### src/rtl/mips_multicycle_ctrl_pkg.sv
// Shared definitions for the MIPS controllers: opcodes, functs, ALU codes,
// datapath mux encodings and the multi-cycle sequencer state enum.
package mips_pkg;

    localparam logic [5:0] OP_RTYPE = 6'd0;
    localparam logic [5:0] OP_J     = 6'd2;
    localparam logic [5:0] OP_JAL   = 6'd3;
    localparam logic [5:0] OP_BEQ   = 6'd4;
    localparam logic [5:0] OP_BNE   = 6'd5;
    localparam logic [5:0] OP_BGTZ  = 6'd7;
    localparam logic [5:0] OP_ADDI  = 6'd8;
    localparam logic [5:0] OP_ADDIU = 6'd9;
    localparam logic [5:0] OP_SLTI  = 6'd10;
    localparam logic [5:0] OP_SLTIU = 6'd11;
    localparam logic [5:0] OP_ANDI  = 6'd12;
    localparam logic [5:0] OP_ORI   = 6'd13;
    localparam logic [5:0] OP_LW    = 6'd35;
    localparam logic [5:0] OP_SH    = 6'd41;
    localparam logic [5:0] OP_SW    = 6'd43;

    localparam logic [5:0] F_SLL     = 6'd0;
    localparam logic [5:0] F_SRL     = 6'd2;
    localparam logic [5:0] F_SRA     = 6'd3;
    localparam logic [5:0] F_SLLV    = 6'd4;
    localparam logic [5:0] F_JR      = 6'd8;
    localparam logic [5:0] F_SYSCALL = 6'd12;
    localparam logic [5:0] F_ADD     = 6'd32;
    localparam logic [5:0] F_ADDU    = 6'd33;
    localparam logic [5:0] F_SUB     = 6'd34;
    localparam logic [5:0] F_SUBU    = 6'd35;
    localparam logic [5:0] F_AND     = 6'd36;
    localparam logic [5:0] F_OR      = 6'd37;
    localparam logic [5:0] F_NOR     = 6'd39;
    localparam logic [5:0] F_SLT     = 6'd42;
    localparam logic [5:0] F_SLTU    = 6'd43;

    localparam logic [3:0] ALU_SLL  = 4'd0;
    localparam logic [3:0] ALU_SRA  = 4'd1;
    localparam logic [3:0] ALU_SRL  = 4'd2;
    localparam logic [3:0] ALU_ADD  = 4'd5;
    localparam logic [3:0] ALU_SUB  = 4'd6;
    localparam logic [3:0] ALU_AND  = 4'd7;
    localparam logic [3:0] ALU_OR   = 4'd8;
    localparam logic [3:0] ALU_NOR  = 4'd10;
    localparam logic [3:0] ALU_SLT  = 4'd11;
    localparam logic [3:0] ALU_SLTU = 4'd12;
    localparam logic [3:0] ALU_DEF  = 4'd13;

    localparam logic [1:0] REGDST_RT = 2'b00;
    localparam logic [1:0] REGDST_RD = 2'b01;
    localparam logic [1:0] REGDST_RA = 2'b10;

    localparam logic [1:0] M2R_ALU = 2'b00;
    localparam logic [1:0] M2R_MDR = 2'b01;
    localparam logic [1:0] M2R_PC  = 2'b10;

    localparam logic [1:0] SRCA_PC    = 2'b00;
    localparam logic [1:0] SRCA_A     = 2'b01;
    localparam logic [1:0] SRCA_SHAMT = 2'b10;

    localparam logic [1:0] SRCB_B      = 2'b00;
    localparam logic [1:0] SRCB_FOUR   = 2'b01;
    localparam logic [1:0] SRCB_IMM    = 2'b10;
    localparam logic [1:0] SRCB_IMM_SH = 2'b11;

    localparam logic [1:0] PCSRC_ALU    = 2'b00;
    localparam logic [1:0] PCSRC_ALUOUT = 2'b01;
    localparam logic [1:0] PCSRC_JUMP   = 2'b10;
    localparam logic [1:0] PCSRC_REG    = 2'b11;

    localparam logic [1:0] MODE_NONE = 2'b00;
    localparam logic [1:0] MODE_HALF = 2'b01;
    localparam logic [1:0] MODE_WORD = 2'b10;

    typedef enum logic [3:0] {
        S_FETCH  = 4'd0,
        S_DECODE = 4'd1,
        S_EXEC_R = 4'd2,
        S_WB_R   = 4'd3,
        S_EXEC_I = 4'd4,
        S_WB_I   = 4'd5,
        S_ADDR   = 4'd6,
        S_MEM_RD = 4'd7,
        S_WB_MEM = 4'd8,
        S_MEM_WR = 4'd9,
        S_BRANCH = 4'd10,
        S_JUMP   = 4'd11,
        S_SYS    = 4'd12,
        S_HALT   = 4'd13
    } state_t;

    // Constant shifts take their amount from the shamt field instead of A.
    function automatic logic is_shamt_shift(input logic [5:0] f);
        return (f == F_SLL) || (f == F_SRL) || (f == F_SRA);
    endfunction

endpackage

### src/rtl/mips_multicycle_ctrl_if.sv
// Memory access bus between the sequencer (master) and memory (slave).
interface mips_multicycle_ctrl_if;
    logic       iord;
    logic       mem_read;
    logic       mem_write;
    logic [1:0] mode;
    logic       mem_ready;

    modport master (output iord, output mem_read, output mem_write, output mode, input mem_ready);
    modport slave  (input iord, input mem_read, input mem_write, input mode, output mem_ready);
endinterface

### src/rtl/mips_multicycle_ctrl_alu_op_dec.sv
// Combinational op/funct decode to ALU operation, immediate extension and
// variable-shift select; shared with the single-cycle decoder.
module mips_alu_op_dec
    import mips_pkg::*;
(
    input  logic [5:0] op,
    input  logic [5:0] funct,
    output logic [3:0] alu_op,
    output logic       signedext,
    output logic       shift,
    output logic       r_alu
);

    // Map the instruction to its ALU function; r_alu flags a supported R-type ALU funct.
    always_comb begin
        alu_op    = ALU_DEF;
        signedext = 1'b0;
        shift     = 1'b0;
        r_alu     = 1'b0;
        if (op == OP_RTYPE) begin
            r_alu = 1'b1;
            case (funct)
                F_ADD, F_ADDU: alu_op = ALU_ADD;
                F_SUB, F_SUBU: alu_op = ALU_SUB;
                F_AND:         alu_op = ALU_AND;
                F_OR:          alu_op = ALU_OR;
                F_NOR:         alu_op = ALU_NOR;
                F_SLT:         alu_op = ALU_SLT;
                F_SLTU:        alu_op = ALU_SLTU;
                F_SLL:         alu_op = ALU_SLL;
                F_SRL:         alu_op = ALU_SRL;
                F_SRA:         alu_op = ALU_SRA;
                F_SLLV: begin
                    alu_op = ALU_SLL;
                    shift  = 1'b1;
                end
                default:       r_alu  = 1'b0;
            endcase
        end else begin
            case (op)
                OP_ADDI, OP_ADDIU: begin
                    alu_op    = ALU_ADD;
                    signedext = 1'b1;
                end
                OP_SLTI: begin
                    alu_op    = ALU_SLT;
                    signedext = 1'b1;
                end
                OP_SLTIU: alu_op = ALU_SLTU;
                OP_ANDI:  alu_op = ALU_AND;
                OP_ORI:   alu_op = ALU_OR;
                default:  alu_op = ALU_DEF;
            endcase
        end
    end

endmodule

### src/rtl/mips_multicycle_ctrl.sv
// Multi-cycle MIPS sequencer: one datapath step per clock, memory ready
// handshake, syscall halt/resume and a retired-instruction counter.
module mips_multicycle_ctrl
    import mips_pkg::*;
#(
    parameter int CNT_W = 32
)
(
    input  logic                 clk,
    input  logic                 rst_n,
    mips_multicycle_ctrl_if.master mem_bus,
    input  logic [5:0]           op,
    input  logic [5:0]           funct,
    input  logic                 alu_zero,
    input  logic                 a_gtz,
    input  logic                 v0_is_10,
    input  logic                 resume,
    output logic                 pc_write,
    output logic                 ir_write,
    output logic                 reg_write,
    output logic [1:0]           regdst,
    output logic [1:0]           memtoreg,
    output logic [1:0]           alu_src_a,
    output logic [1:0]           alu_src_b,
    output logic                 signedext,
    output logic                 shift,
    output logic [3:0]           alu_op,
    output logic [1:0]           pc_source,
    output logic                 syscall_pulse,
    output logic                 illegal,
    output logic                 halted,
    output logic [CNT_W-1:0]     instr_count
);

    localparam logic [CNT_W-1:0] CNT_ONE = {{(CNT_W-1){1'b0}}, 1'b1};

    state_t             state_r;
    state_t             dispatch_s;
    logic [CNT_W-1:0]   instr_count_r;
    logic               retire_s;
    logic [3:0]         dec_alu_op_s;
    logic               dec_signedext_s;
    logic               dec_shift_s;
    logic               dec_r_alu_s;
    logic               iord_s;
    logic               mem_read_s;
    logic               mem_write_s;
    logic [1:0]         mode_s;

    mips_alu_op_dec u_alu_op_dec (
        .op        (op),
        .funct     (funct),
        .alu_op    (dec_alu_op_s),
        .signedext (dec_signedext_s),
        .shift     (dec_shift_s),
        .r_alu     (dec_r_alu_s)
    );

    // Instruction class dispatch out of DECODE; unsupported encodings return to FETCH.
    always_comb begin
        dispatch_s = S_FETCH;
        if (op == OP_RTYPE) begin
            if (dec_r_alu_s)             dispatch_s = S_EXEC_R;
            else if (funct == F_JR)      dispatch_s = S_JUMP;
            else if (funct == F_SYSCALL) dispatch_s = S_SYS;
            else                         dispatch_s = S_FETCH;
        end else begin
            case (op)
                OP_ADDI, OP_ADDIU, OP_SLTI, OP_SLTIU, OP_ANDI, OP_ORI: dispatch_s = S_EXEC_I;
                OP_LW, OP_SW, OP_SH:                                  dispatch_s = S_ADDR;
                OP_BEQ, OP_BNE, OP_BGTZ:                              dispatch_s = S_BRANCH;
                OP_J, OP_JAL:                                         dispatch_s = S_JUMP;
                default:                                              dispatch_s = S_FETCH;
            endcase
        end
    end

    // An instruction retires on the transition out of its final state.
    always_comb begin
        case (state_r)
            S_WB_R, S_WB_I, S_WB_MEM, S_BRANCH, S_JUMP, S_SYS: retire_s = 1'b1;
            S_MEM_WR: retire_s = mem_bus.mem_ready;
            default:  retire_s = 1'b0;
        endcase
    end

    // Sequencer state transitions and retired-instruction counter.
    always_ff @(posedge clk or negedge rst_n) begin
        if (!rst_n) begin
            state_r       <= S_FETCH;
            instr_count_r <= {CNT_W{1'b0}};
        end else begin
            if (retire_s) instr_count_r <= instr_count_r + CNT_ONE;
            else          instr_count_r <= instr_count_r;
            case (state_r)
                S_FETCH:  state_r <= mem_bus.mem_ready ? S_DECODE : S_FETCH;
                S_DECODE: state_r <= dispatch_s;
                S_EXEC_R: state_r <= S_WB_R;
                S_EXEC_I: state_r <= S_WB_I;
                S_ADDR:   state_r <= (op == OP_LW) ? S_MEM_RD : S_MEM_WR;
                S_MEM_RD: state_r <= mem_bus.mem_ready ? S_WB_MEM : S_MEM_RD;
                S_MEM_WR: state_r <= mem_bus.mem_ready ? S_FETCH : S_MEM_WR;
                S_SYS:    state_r <= v0_is_10 ? S_HALT : S_FETCH;
                S_HALT:   state_r <= resume ? S_FETCH : S_HALT;
                default:  state_r <= S_FETCH;
            endcase
        end
    end

    // State-decoded datapath controls; every enable is low outside its own state.
    always_comb begin
        pc_write      = 1'b0;
        ir_write      = 1'b0;
        reg_write     = 1'b0;
        regdst        = REGDST_RT;
        memtoreg      = M2R_ALU;
        alu_src_a     = SRCA_PC;
        alu_src_b     = SRCB_B;
        signedext     = 1'b0;
        shift         = 1'b0;
        alu_op        = ALU_DEF;
        pc_source     = PCSRC_ALU;
        syscall_pulse = 1'b0;
        illegal       = 1'b0;
        halted        = 1'b0;
        iord_s        = 1'b0;
        mem_read_s    = 1'b0;
        mem_write_s   = 1'b0;
        mode_s        = MODE_NONE;
        case (state_r)
            S_FETCH: begin
                mem_read_s = 1'b1;
                alu_src_b  = SRCB_FOUR;
                alu_op     = ALU_ADD;
                ir_write   = mem_bus.mem_ready;
                pc_write   = mem_bus.mem_ready;
            end
            S_DECODE: begin
                alu_src_b = SRCB_IMM_SH;
                alu_op    = ALU_ADD;
                signedext = 1'b1;
                illegal   = (dispatch_s == S_FETCH);
            end
            S_EXEC_R: begin
                alu_src_a = is_shamt_shift(funct) ? SRCA_SHAMT : SRCA_A;
                alu_op    = dec_alu_op_s;
                shift     = dec_shift_s;
            end
            S_WB_R: begin
                reg_write = 1'b1;
                regdst    = REGDST_RD;
            end
            S_EXEC_I: begin
                alu_src_a = SRCA_A;
                alu_src_b = SRCB_IMM;
                signedext = dec_signedext_s;
                alu_op    = dec_alu_op_s;
            end
            S_WB_I: reg_write = 1'b1;
            S_ADDR: begin
                alu_src_a = SRCA_A;
                alu_src_b = SRCB_IMM;
                signedext = 1'b1;
                alu_op    = ALU_ADD;
            end
            S_MEM_RD: begin
                mem_read_s = 1'b1;
                iord_s     = 1'b1;
            end
            S_WB_MEM: begin
                reg_write = 1'b1;
                memtoreg  = M2R_MDR;
            end
            S_MEM_WR: begin
                mem_write_s = 1'b1;
                iord_s      = 1'b1;
                mode_s      = (op == OP_SH) ? MODE_HALF : MODE_WORD;
            end
            S_BRANCH: begin
                alu_src_a = SRCA_A;
                alu_op    = ALU_SUB;
                pc_source = PCSRC_ALUOUT;
                pc_write  = ((op == OP_BEQ) & alu_zero) | ((op == OP_BNE) & ~alu_zero) |
                            ((op == OP_BGTZ) & a_gtz);
            end
            S_JUMP: begin
                pc_write  = 1'b1;
                pc_source = (op == OP_RTYPE) ? PCSRC_REG : PCSRC_JUMP;
                if (op == OP_JAL) begin
                    reg_write = 1'b1;
                    regdst    = REGDST_RA;
                    memtoreg  = M2R_PC;
                end else begin
                    reg_write = 1'b0;
                end
            end
            S_SYS:   syscall_pulse = ~v0_is_10;
            S_HALT:  halted = 1'b1;
            default: halted = 1'b0;
        endcase
    end

    assign mem_bus.iord      = iord_s;
    assign mem_bus.mem_read  = mem_read_s;
    assign mem_bus.mem_write = mem_write_s;
    assign mem_bus.mode      = mode_s;
    assign instr_count       = instr_count_r;

endmodule

### src/flat_wrapper.sv
// flat-port wrapper written by rule: the top's interface ports become plain ports
module mips_multicycle_ctrl_flat import mips_pkg::*;
#(
    parameter int CNT_W = 32
)
  (clk, rst_n, op, funct, alu_zero, a_gtz, v0_is_10, resume, pc_write, ir_write, reg_write, regdst, memtoreg, alu_src_a, alu_src_b, signedext, shift, alu_op, pc_source, syscall_pulse, illegal, halted, instr_count, mem_bus_iord, mem_bus_mem_read, mem_bus_mem_write, mem_bus_mode, mem_bus_mem_ready);
  mips_multicycle_ctrl_if mem_bus_i ();
  input  logic clk;
  input  logic rst_n;
  input  logic [5:0] op;
  input  logic [5:0] funct;
  input  logic alu_zero;
  input  logic a_gtz;
  input  logic v0_is_10;
  input  logic resume;
  output logic pc_write;
  output logic ir_write;
  output logic reg_write;
  output logic [1:0] regdst;
  output logic [1:0] memtoreg;
  output logic [1:0] alu_src_a;
  output logic [1:0] alu_src_b;
  output logic signedext;
  output logic shift;
  output logic [3:0] alu_op;
  output logic [1:0] pc_source;
  output logic syscall_pulse;
  output logic illegal;
  output logic halted;
  output logic [CNT_W-1:0] instr_count;
  output wire logic [$bits(mem_bus_i.iord)-1:0] mem_bus_iord;
  output wire logic [$bits(mem_bus_i.mem_read)-1:0] mem_bus_mem_read;
  output wire logic [$bits(mem_bus_i.mem_write)-1:0] mem_bus_mem_write;
  output wire logic [$bits(mem_bus_i.mode)-1:0] mem_bus_mode;
  input wire logic [$bits(mem_bus_i.mem_ready)-1:0] mem_bus_mem_ready;
  assign mem_bus_iord = mem_bus_i.iord;
  assign mem_bus_mem_read = mem_bus_i.mem_read;
  assign mem_bus_mem_write = mem_bus_i.mem_write;
  assign mem_bus_mode = mem_bus_i.mode;
  assign mem_bus_i.mem_ready = mem_bus_mem_ready;
  mips_multicycle_ctrl #(.CNT_W(CNT_W)) u_core (.clk(clk), .rst_n(rst_n), .mem_bus(mem_bus_i), .op(op), .funct(funct), .alu_zero(alu_zero), .a_gtz(a_gtz), .v0_is_10(v0_is_10), .resume(resume), .pc_write(pc_write), .ir_write(ir_write), .reg_write(reg_write), .regdst(regdst), .memtoreg(memtoreg), .alu_src_a(alu_src_a), .alu_src_b(alu_src_b), .signedext(signedext), .shift(shift), .alu_op(alu_op), .pc_source(pc_source), .syscall_pulse(syscall_pulse), .illegal(illegal), .halted(halted), .instr_count(instr_count));
endmodule
### config.mk
export PLATFORM = asap7
export DESIGN_NAME = mips_multicycle_ctrl_flat
export DESIGN_NICKNAME = d
export VERILOG_FILES = /design/src/rtl/mips_multicycle_ctrl_pkg.sv /design/src/rtl/mips_multicycle_ctrl_if.sv /design/src/rtl/mips_multicycle_ctrl_alu_op_dec.sv /design/src/rtl/mips_multicycle_ctrl.sv /design/src/flat_wrapper.sv
export SDC_FILE = /design/constraint.sdc
export NUM_CORES = 1
export LEC_CHECK = 0
export ABC_AREA = 1
export CORE_UTILIZATION = 71
export CORNER = TC
export CTS_BUF_LIST = BUFx2_ASAP7_75t_R
export DETAILED_ROUTE_END_ITERATION = 8
export DONT_BUFFER_PORTS = 1
export GPL_TIMING_DRIVEN = 0
export HOLD_SLACK_MARGIN = 3.0
export PLACE_DENSITY = 0.88
export SLEW_MARGIN = 10
export SYNTH_ARGS = -nofsm -noshare
export SYNTH_HDL_FRONTEND = slang
export SYNTH_HIERARCHICAL = 1
export SYNTH_MINIMUM_KEEP_SIZE = 0
export SYNTH_SLANG_ARGS = --single-unit
export TNS_END_PERCENT = 1
### constraint.sdc
# times in ps, capacitances in fF
create_clock -name clk -period 815 [get_ports clk]
set_input_delay 40.75 -clock clk [delete_from_list [all_inputs] [get_ports clk]]
set_output_delay 40.75 -clock clk [all_outputs]
set_load 0.5 [all_outputs]
==> impl_metrics.toml, run 1 <==
[run_status]
status = "complete, no violations"

[global_routing]
overflow = 0
grt.total_usage_pct = 10.82
grt_pass1_wl_mm = 1.561
grt_pass1_vias = 3478
grt_max_degree = 37

[critical_path]
cpMaxStageDelayCell = "DFFASRHQNx1"
slowest_delay_ps = 88
endpoint_kind = "output port"
cp_num_buf_inv = 2
critPathRequiredTime_ps = 774
critical_path_arrival_ps = 303
cp_cell_sequence = "INVx1 > NAND3x1 > INVx1 > NAND2x1 > OR3x1 > NOR2x1 > OR3x1"
path_class = "reg2out"
cp_max_fo = 5
startpoint_type = "flop"
crit_family = "simple AND/OR/NAND/NOR gates"

[routing]
drt-initial-drc-count = 52
postRouteAntennaNets = 0
dr.pass1.iters = 3
wl_per_cell_um = 1.750
vias = 3582
vias_per_cell = 6.621
drc = 0
drt-total-wl_um = 947

[floorplan]
pin_count = 78
fp.dieH_um = 10.52
rows = 31
core-area_um2 = 70.96
start_util_pct = 72.65
die_w_um = 10.52
dieArea_um2 = 110.7

[power]
p_comb_share_pct = 55.7
vdd_ir_drop_max_uv = 837.2
clkPwrFrac_pct = 12.8
p_switching_mw = 0.08598
switching_share_pct = 46.93
p_leak_nw = 42.64
seq_power_share_pct = 31.4
internal-power_mw = 0.09720
power_per_cell_area_nw_per_um2 = 3291

[layout]
n_antenna_cell = 0
syn_to_final_growth_pct = 7.975
finalInstanceArea_um2 = 55.67
final_layout_size_suffix_gt1_share_pct = 20.67
nets = 498

[clock_tree]
clock-root-buffer = "BUFx2"
numClockSinks = 36
clkSlewWorstSetupHoldPaths_ps = 31
insertion_delay_ps = 53
cts_resized = 0
clock_path_buffers = 2
cts_tree = "done"
cts_buffers = 5
cts_setup_buffers = 0
ctsHoldBuffers = 4
htreeDepth = 2

[sta]
max_slew_margin_pct = 50.26
finClkSkew_ps = 4.768
tightest_slew_ps = 159.2
finalCritPeriodShare_pct = 42.14
rsz0062_at_grt = "false"
drv_slew = 0
period_minus_slack_ps = 343.4
fin_tns_setup_ps = 0
finalHoldViolations = 0
finalSetupViolations = 0
fmax_ghz = 2.912

[yosys]
synth-seq-area-share_pct = 26.47
yosysWarningCount = 34
synth_top_cell_by_area = "DFFASRHQNx1"
synth_top_area_share_pct = 26.47
yosysUniqueCellTypes = 38
ys_ff_latch = 36
synth.avg_cell_area_um2 = 0.1191
syn_inst = 433
synth_area_um2 = 51.56
yosys-top-cells-area = "DFFASRHQNx1 26%, NOR2x1 12%, NAND2x1 8.5%"

[hold_path]
hold_class = "in2reg"

[place]
hpwl_um = 788.6
numPortBuffers = 0
gp_congestion = 0.5685
postPlaceCellArea_um2 = 54.89

[flow_run]
cap_violations = 0
-- layout make-up --
class                           instances  area [µm²]
Multi-Input combinational cell        308       33.21
Fill cell                             389       15.29
Sequential cell                        36       13.65
Inverter                               81       3.747
Tap cell                               62       1.808
Tie cell                               36       1.575
Buffer                                  7      0.9040
Clock buffer                            5      0.3645
Timing Repair Buffer                    4      0.2916
Clock inverter                          2      0.1166
-- Yosys cell counts (all sizes together) --
cell type	number
INV	81
NOR2	81
NAND2	56
DFFASRHQN	36
XOR2	26
AND2	24
AO21	23
AND3	16
AOI21	15
NAND3	12
OR4	11
OAI21	10
BUF	7
OR3	7
AND4	5
NOR3	5
AOI211	3
OA211	3
OA21	3
OR2	3
AO221	2
AND5	1
AOI22	1
OAI22	1
TIEHI	1
-- final timing paths --
| kind | from | endpoint | slack (ps) | cells after the start |
|---|---|---|---|---|
| min | funct[2] | u_core/state_r[2]$_DFF_PN0_ | 8 | 3 |
| min reg2reg | u_core/instr_count[3]$_DFFE_PN0P_ | u_core/instr_count[3]$_DFFE_PN0P_ | 62 | 1 |
| min in group asynchronous | rst_n | u_core/instr_count[15]$_DFFE_PN0P_ | 13 | 1 |
| max in group asynchronous | rst_n | u_core/instr_count[14]$_DFFE_PN0P_ | 767 | 1 |
| max | u_core/state_r[1]$_DFF_PN0_ | pc_write | 472 | 7 |
| max reg2reg | u_core/state_r[3]$_DFF_PN0_ | u_core/instr_count[11]$_DFFE_PN0P_ | 491 | 8 |
-- cell families (layout without fill, tap and decap cells) --
logic type	Yosys count	count (layout)	share of synthesized area [%]
AO/OA/AOI/OAI	61	61	12.98
XOR/XNOR	26	26	8.258
buffers and inverters	88	99	9.021
flip-flops	36	36	26.47
other	1	36	0.08484
AND/OR/NAND/NOR	221	221	43.18
-- cell usage in the layout, fill, tap and decap left out, types with 6 or more instances in the layout --
cell type,count
NOR2x1,72
AO21x1,23
NAND3x1,10
NAND2x1,50
BUFx2,11
OR3x1,7
INVx1,71
XOR2x2,20
OAI21x1,10
DFFASRHQNx1,36
NAND2x2,6
XOR2x1,6
NOR2x2,9
AOI21x1,15
AND2x2,21
INVx2,9
TIEHIx1,36
OR4x1,11
AND3x1,15
-- registers in the layout, indices dropped and copies added (netlist names) --
| name | count |
|---|---|
| u_core/state_r | 4 |
| u_core/instr_count | 32 |
-- stage by stage --
stage	hold WS [ps]	util [%]	setup WS (ps)	instances	total power, mW
floorplan	19.59	-	522.6	468	0.1487
CTS	5.414	78.45	470.4	541	0.1835
detailed placement	20.17	77.36	496.4	530	0.1595
global route	7.765	78.45	462.0	541	0.1902
finish	8.017	78.45	471.6	541	0.1832
global placement	20.21	77.36	497.0	530	0.1584
-- power by group through the flow --
stage | clock (mW) | sequential, mW | combinational (mW)
2_1_floorplan | 0 | 0.0579 | 0.0909
3_3_place_gp | 0 | 0.0588 | 0.0996
3_5_place_dp | 0 | 0.0589 | 0.101
4_1_cts | 0.0238 | 0.0575 | 0.102
5_1_grt | 0.0252 | 0.0581 | 0.107
6_report | 0.0235 | 0.0576 | 0.102
-- layer usage --
layer | wire (µm) | vias up | share of wire [%] | global-route usage [%]
M1 | - | 1401 | - | -
M2 | 311 | 1929 | 33 | 21.36
M3 | 491 | 215 | 52 | 24.00
M4 | 114 | 37 | 12 | 4.555
M5 | 29 | 0 | 3.1 | 2.447
M6 | 0 | 0 | 0 | 0
M7 | 0 | - | 0 | 0
-- worst register-to-register path, stage delays in order (launching register included) --
cell and delay, ps:
DFFASRHQNx1 94, INVx2 29, NOR2x1 29, AND2x4 30, NOR2x2 20, NAND2x2 22, NAND2x1 25, NOR2x1 22
XOR2x2 37
Note: power is estimated with default switching activity, not from simulation.
==> inputs of run 2 (changes only) <==
CORE_UTILIZATION = 59   (was 71)
PLACE_DENSITY = 0.78   (was 0.88)
clock period = 310 ps   (was 815 ps; I/O delays follow)
==> run 2 against run 1 <==
  * Clock skew down 0.25 ps
  * Cell area rose by 2.9%
  * Worst setup slack worse by 470 ps
  * Flip-flop and latch count is the same
  * Via count grew 3.4%
  * Hold slack got worse by 0.35 ps
  * First-iteration DRC count up 35%
  * Sequential power grew to 2.6 times the previous value
  * Highest routed layer unchanged
  * Global-route usage is 1.1 points lower
  * Largest power group unchanged
  * Utilization is 11 points lower
  * Combinational power grew to 2.8 times the previous value
  * Non-clock buffer count increased by 15
==> impl_metrics.toml, run 2 (synthesis results as in run 1) <==
[run_status]
status = "complete, no violations"

[floorplan]
pin_count = 78
core-area_um2 = 85.26
start_util_pct = 60.47
fp.dieH_um = 11.35
dieArea_um2 = 128.8
die_w_um = 11.35
rows = 34

[layout]
final_util_pct = 67.15
n_antenna_cell = 0
final_layout_size_suffix_gt1_share_pct = 23.64
syn_to_final_growth_pct = 11.06
final_common_cell = "NOR2x1"
nets = 513
layout_common_cells = "72 x NOR2x1, 71 x INVx1, 49 x NAND2x1, 36 x DFFASRHQNx1, 36 x TIEHIx1"
largest_reg_flops = 32

[sta]
max_slew_margin_pct = 50.92
finalHoldViolations = 0
drv_slew = 0
rsz0062_at_grt = "true"
fmax_ghz = 3.247
tightest_slew_ps = 157.1
setup_ws_ps = 2.069
fin_tns_setup_ps = 0
finalCritPeriodShare_pct = 99.33
finalSetupViolations = 0
period_minus_slack_ps = 307.9
hold-worst-slack_ps = 7.669
finClkSkew_ps = 4.520

[place]
hpwl_um = 816
place_ws_ps = -9.697
numPortBuffers = 0
gp_congestion = 0.5827

[clock_tree]
cts_tree = "done"
clock_path_buffers = 2
clock-root-buffer = "BUFx2"
htreeDepth = 2
insertion_delay_ps = 52
clkSlewWorstSetupHoldPaths_ps = 31
cts_buffers = 5
numClockSinks = 36

[routing]
dr.pass1.iters = 4
m3_length_um = 520
postRouteAntennaNets = 0
m2Wirelength_um = 314
drc = 0
vias = 3704
vias_per_cell = 6.579
drt-total-wl_um = 993
wl_per_cell_um = 1.764
drt-initial-drc-count = 70
m4WireLength_um = 109

[global_routing]
m4_usage_pct = 3.405
gr-max-usage-layer = "M3"
grt.total_usage_pct = 9.759
grt_pass1_wl_mm = 1.612
grt_max_degree = 37
overflow = 0
m3_usage_pct = 21.80
grt_pass1_vias = 3593
m2_usage_pct = 19.49

[power]
switching_share_pct = 46.05
clkPwrFrac_pct = 13.4
vdd_ir_drop_max_uv = 2292
internal-power_mw = 0.2709
p_comb_share_pct = 57.0
p_switching_mw = 0.2312
seq_power_share_pct = 29.6
power_mw = 0.5022
power_per_cell_area_nw_per_um2 = 8771
p_leak_nw = 44.95

[critical_path]
r2r_start = "u_core/state_r[3]$_DFF_PN0_"
endpoint_kind = "flop"
startpoint_type = "flop"
cp_max_fo = 10
critPathRequiredTime_ps = 344
r2r_slack_ps = 2
path_class = "reg2reg"
critical_path_arrival_ps = 342
critPathLaunch = "u_core/state_r[3]$_DFF_PN0_"

[hold_path]
hold_class = "in2reg"
worstHoldStart = "v0_is_10"

[flow_run]
cap_violations = 0
-- run 2: layout make-up --
| type | count | area [µm²] |
|---|---|---|
| fill | 482 | 28.01 |
| inverter | 81 | 3.747 |
| timing repair buffer | 19 | 1.545 |
| sequential | 36 | 13.65 |
| buffer | 7 | 0.9040 |
| multi-input combinational | 308 | 33.29 |
| tie | 36 | 1.575 |
| tap | 68 | 1.983 |
| clock inverter | 1 | 0.05832 |
| clock buffer | 7 | 0.5103 |
-- run 2: final timing paths --
check                                                      to  cells past startpoint
setup / recovery           u_core/instr_count[15]$_DFFE_PN0P_                      9
max in group asynchronous  u_core/instr_count[16]$_DFFE_PN0P_                      3
hold / removal                    u_core/state_r[2]$_DFF_PN0_                      5
hold reg to reg             u_core/instr_count[3]$_DFFE_PN0P_                      1
setup reg to reg           u_core/instr_count[15]$_DFFE_PN0P_                      9
min in group asynchronous   u_core/instr_count[0]$_DFFE_PN0P_                      3
-- run 2: metal layers --
layer / vias to the layer above / part of all wire [%]
M1: 1435 / -
M2: 1969 / 32
M3: 256 / 52
M4: 44 / 11
M5: 0 / 4.7
M6: 0 / 0
M7: - / 0
-- run 2: power by group through the flow --
stage	logic [mW]	clock network [mW]	registers (mW)
2_1_floorplan	0.239	0	0.152
3_3_place_gp	0.265	0	0.154
3_5_place_dp	0.267	0	0.155
4_1_cts	0.285	0.0684	0.149
5_1_grt	0.300	0.0712	0.150
6_report	0.286	0.0673	0.149
-- run 2: worst max-delay path, cell delays in order, from the launching register on --
cell and delay [ps]:
DFFASRHQNx1 77, BUFx6f 29, NOR2x1 16, NAND2x1 17
NAND2x2 17, NOR2x2 20, NAND2x2 29, BUFx12f 26
AND3x1 30, XOR2x1 23
-- run 2: through the flow --
stage	instances	area [µm²]
6_report	563	57.26
5_1_grt	563	57.26
4_1_cts	561	57.02
3_5_place_dp	536	55.07
3_3_place_gp	536	55.07
2_1_floorplan	468	53.09
-- run 2: timing repair --
action,in CTS,in global routing
setup buffers,2,1
hold endpoints to repair,40,4
setup endpoints to repair,17,11
hold buffers,15,1
pin swaps,0,1
gates resized for setup,0,2
==> inputs of run 3 (changes only) <==
clock period = 270 ps   (was 310 ps; I/O delays follow)
==> run 3 against run 2 <==
  * The run now ends with negative setup slack unresolved
  * Critical path depth did not move
  * Register-to-register slack worse by 32 ps
  * Non-clock buffer count increased by 9
  * Die area did not move
  * Largest cell class unchanged
  * Largest power group unchanged
  * Highest routed layer unchanged
==> impl_metrics.toml, run 3 (synthesis results as in run 1) <==
[power]
power_per_cell_area_nw_per_um2 = 10420
power_mw = 0.6206
p_leak_nw = 48.57
vdd_ir_drop_max_uv = 3377

[critical_path]
cpMostUsedCell = "NAND2x2"
startpoint_type = "flop"
cpMaxStageDelayCell = "DFFASRHQNx1"
cp_cell_sequence = "BUFx6f > AND2x4 > NAND2x2 > NAND2x2 > NOR2x2 > NAND2x2 > BUFx6f > NAND3x2 > XOR2x2"
endpoint_kind = "flop"
critical_path_arrival_ps = 336
critPathRequiredTime_ps = 306
slowest_delay_ps = 76
cp_max_fo = 6
path_class = "reg2reg"

[place]
numPortBuffers = 0
place_ws_ps = -46.46
hpwl_um = 819.4
gp_congestion = 0.5795

[clock_tree]
clock_path_buffers = 2
htreeDepth = 2
clock-root-buffer = "BUFx2"
clkSlewWorstSetupHoldPaths_ps = 32
numClockSinks = 36
cts_tree = "done"
insertion_delay_ps = 53
cts_buffers = 5

[floorplan]
rows = 34
start_util_pct = 60.47
die_w_um = 11.35
core-area_um2 = 85.26
dieArea_um2 = 128.8
pin_count = 78
fp.dieH_um = 11.35

[global_routing]
overflow = 0
grt.total_usage_pct = 10.17
grt_pass1_wl_mm = 1.665
grt_pass1_vias = 3613
m4_usage_pct = 3.309
gr-max-usage-layer = "M3"
m3_usage_pct = 23.23
m2_usage_pct = 19.66
grt_max_degree = 28

[flow_run]
cap_violations = 0

[layout]
syn_to_final_growth_pct = 15.47
layout_common_cells = "69 x NOR2x1, 67 x INVx1, 44 x NAND2x1, 36 x DFFASRHQNx1, 36 x TIEHIx1"
nets = 522
final_common_cell = "NOR2x1"
final_util_pct = 69.82
n_antenna_cell = 0
largest_reg_flops = 32
final_layout_size_suffix_gt1_share_pct = 29.17

[run_status]
violations = "negative setup slack"
status = "complete, but fails checks"

[routing]
drc = 0
postRouteAntennaNets = 0
dr.pass1.iters = 3
vias = 3669
wl_per_cell_um = 1.816
drt-total-wl_mm = 1.039
drt-initial-drc-count = 63
vias_per_cell = 6.414

[sta]
max_slew_margin_pct = 61.15
rsz0062_at_grt = "true"
finClkSkew_ps = 4.906
period_minus_slack_ps = 299.7
tightest_slew_ps = 124.3
finalHoldViolations = 0
hold-worst-slack_ps = 4.350
finalCritPeriodShare_pct = 111.0
fmax_ghz = 3.336
drv_slew = 0
setup_ws_ps = -29.74
finalSetupViolations = 38

[hold_path]
hold_class = "in2async"
## run 3: changes by cell type in the layout (fill, tap and decap cells not counted), moves of 2 or more
cell	delta
AND3x4	+6
NOR2x2	+3
BUFx3	+5
NOR2x1	-3
NAND2x1	-5
INVx2	+3
BUFx2	+2
INVx1	-4
NAND2x2	+5
AND3x1	-7
BUFx6f	+2
## run 3: final cells by class
class / count / area [µm²]
flip-flops and latches: 36 / 13.65
fillers: 450 / 25.73
plain buffers: 7 / 0.9040
clock buffers: 7 / 0.5103
clock inverters: 1 / 0.05832
repair buffers: 28 / 2.420
multi-input cells: 308 / 34.61
tie cells: 36 / 1.575
well taps: 68 / 1.983
inverters: 81 / 3.820
## run 3: per-layer routing
layer | part of all wire, % | wire length, µm
M7 | 0 | 0
M6 | 0 | 0
M5 | 5.0 | 52
M4 | 9.0 | 94
M3 | 54 | 563
M2 | 32 | 328
## run 3: path summary, 6_finish.rpt
path | cells after the start | startpoint | slack [ps] | to
worst max register to register | 9 | u_core/state_r[3]$_DFF_PN0_ | -30 | u_core/instr_count[23]$_DFFE_PN0P_
worst min-delay path | 3 | rst_n | 4 | u_core/state_r[0]$_DFF_PN0_
max in group asynchronous | 4 | rst_n | 186 | u_core/instr_count[1]$_DFFE_PN0P_
worst min register to register | 1 | u_core/instr_count[3]$_DFFE_PN0P_ | 62 | u_core/instr_count[3]$_DFFE_PN0P_
worst max-delay path | 9 | u_core/state_r[3]$_DFF_PN0_ | -30 | u_core/instr_count[23]$_DFFE_PN0P_
min in group clk | 5 | op[1] | 10 | u_core/state_r[0]$_DFF_PN0_
## run 3: repair_timing
action                     4_1_cts  5_1_grt
gates resized for setup         16        9
hold buffers                    18        0
gates cloned                     1        0
setup endpoints to repair       45       46
hold endpoints to repair        40        0
pin swaps                        9        2
setup buffers                    9        0
## run 3: critical path, delay by kind of cell, from the launching register on
family        cells  cell delay (ps)
xor+xnor          1               34
buf+inv           2               57
flops             1               76
simple gates      6              112
## run 3: per-stage QoR
step / TNS (ps) / area [µm²] / instances
6_report: -802.3 / 59.53 / 572
5_1_grt: -1138 / 59.53 / 572
4_1_cts: -730.3 / 59.05 / 572
3_5_place_dp: -1020 / 55.08 / 536
3_3_place_gp: -991.9 / 55.08 / 536
2_1_floorplan: -214.0 / 53.10 / 468
## run 3: power by group
part           total, mW  switching [mW]  internal, mW  leakage (nW)
sequential         0.170          0.0219         0.148          5.95
clock             0.0778          0.0508        0.0270         0.529
combinational      0.373           0.214         0.159          42.1
total              0.621           0.286         0.334          48.6
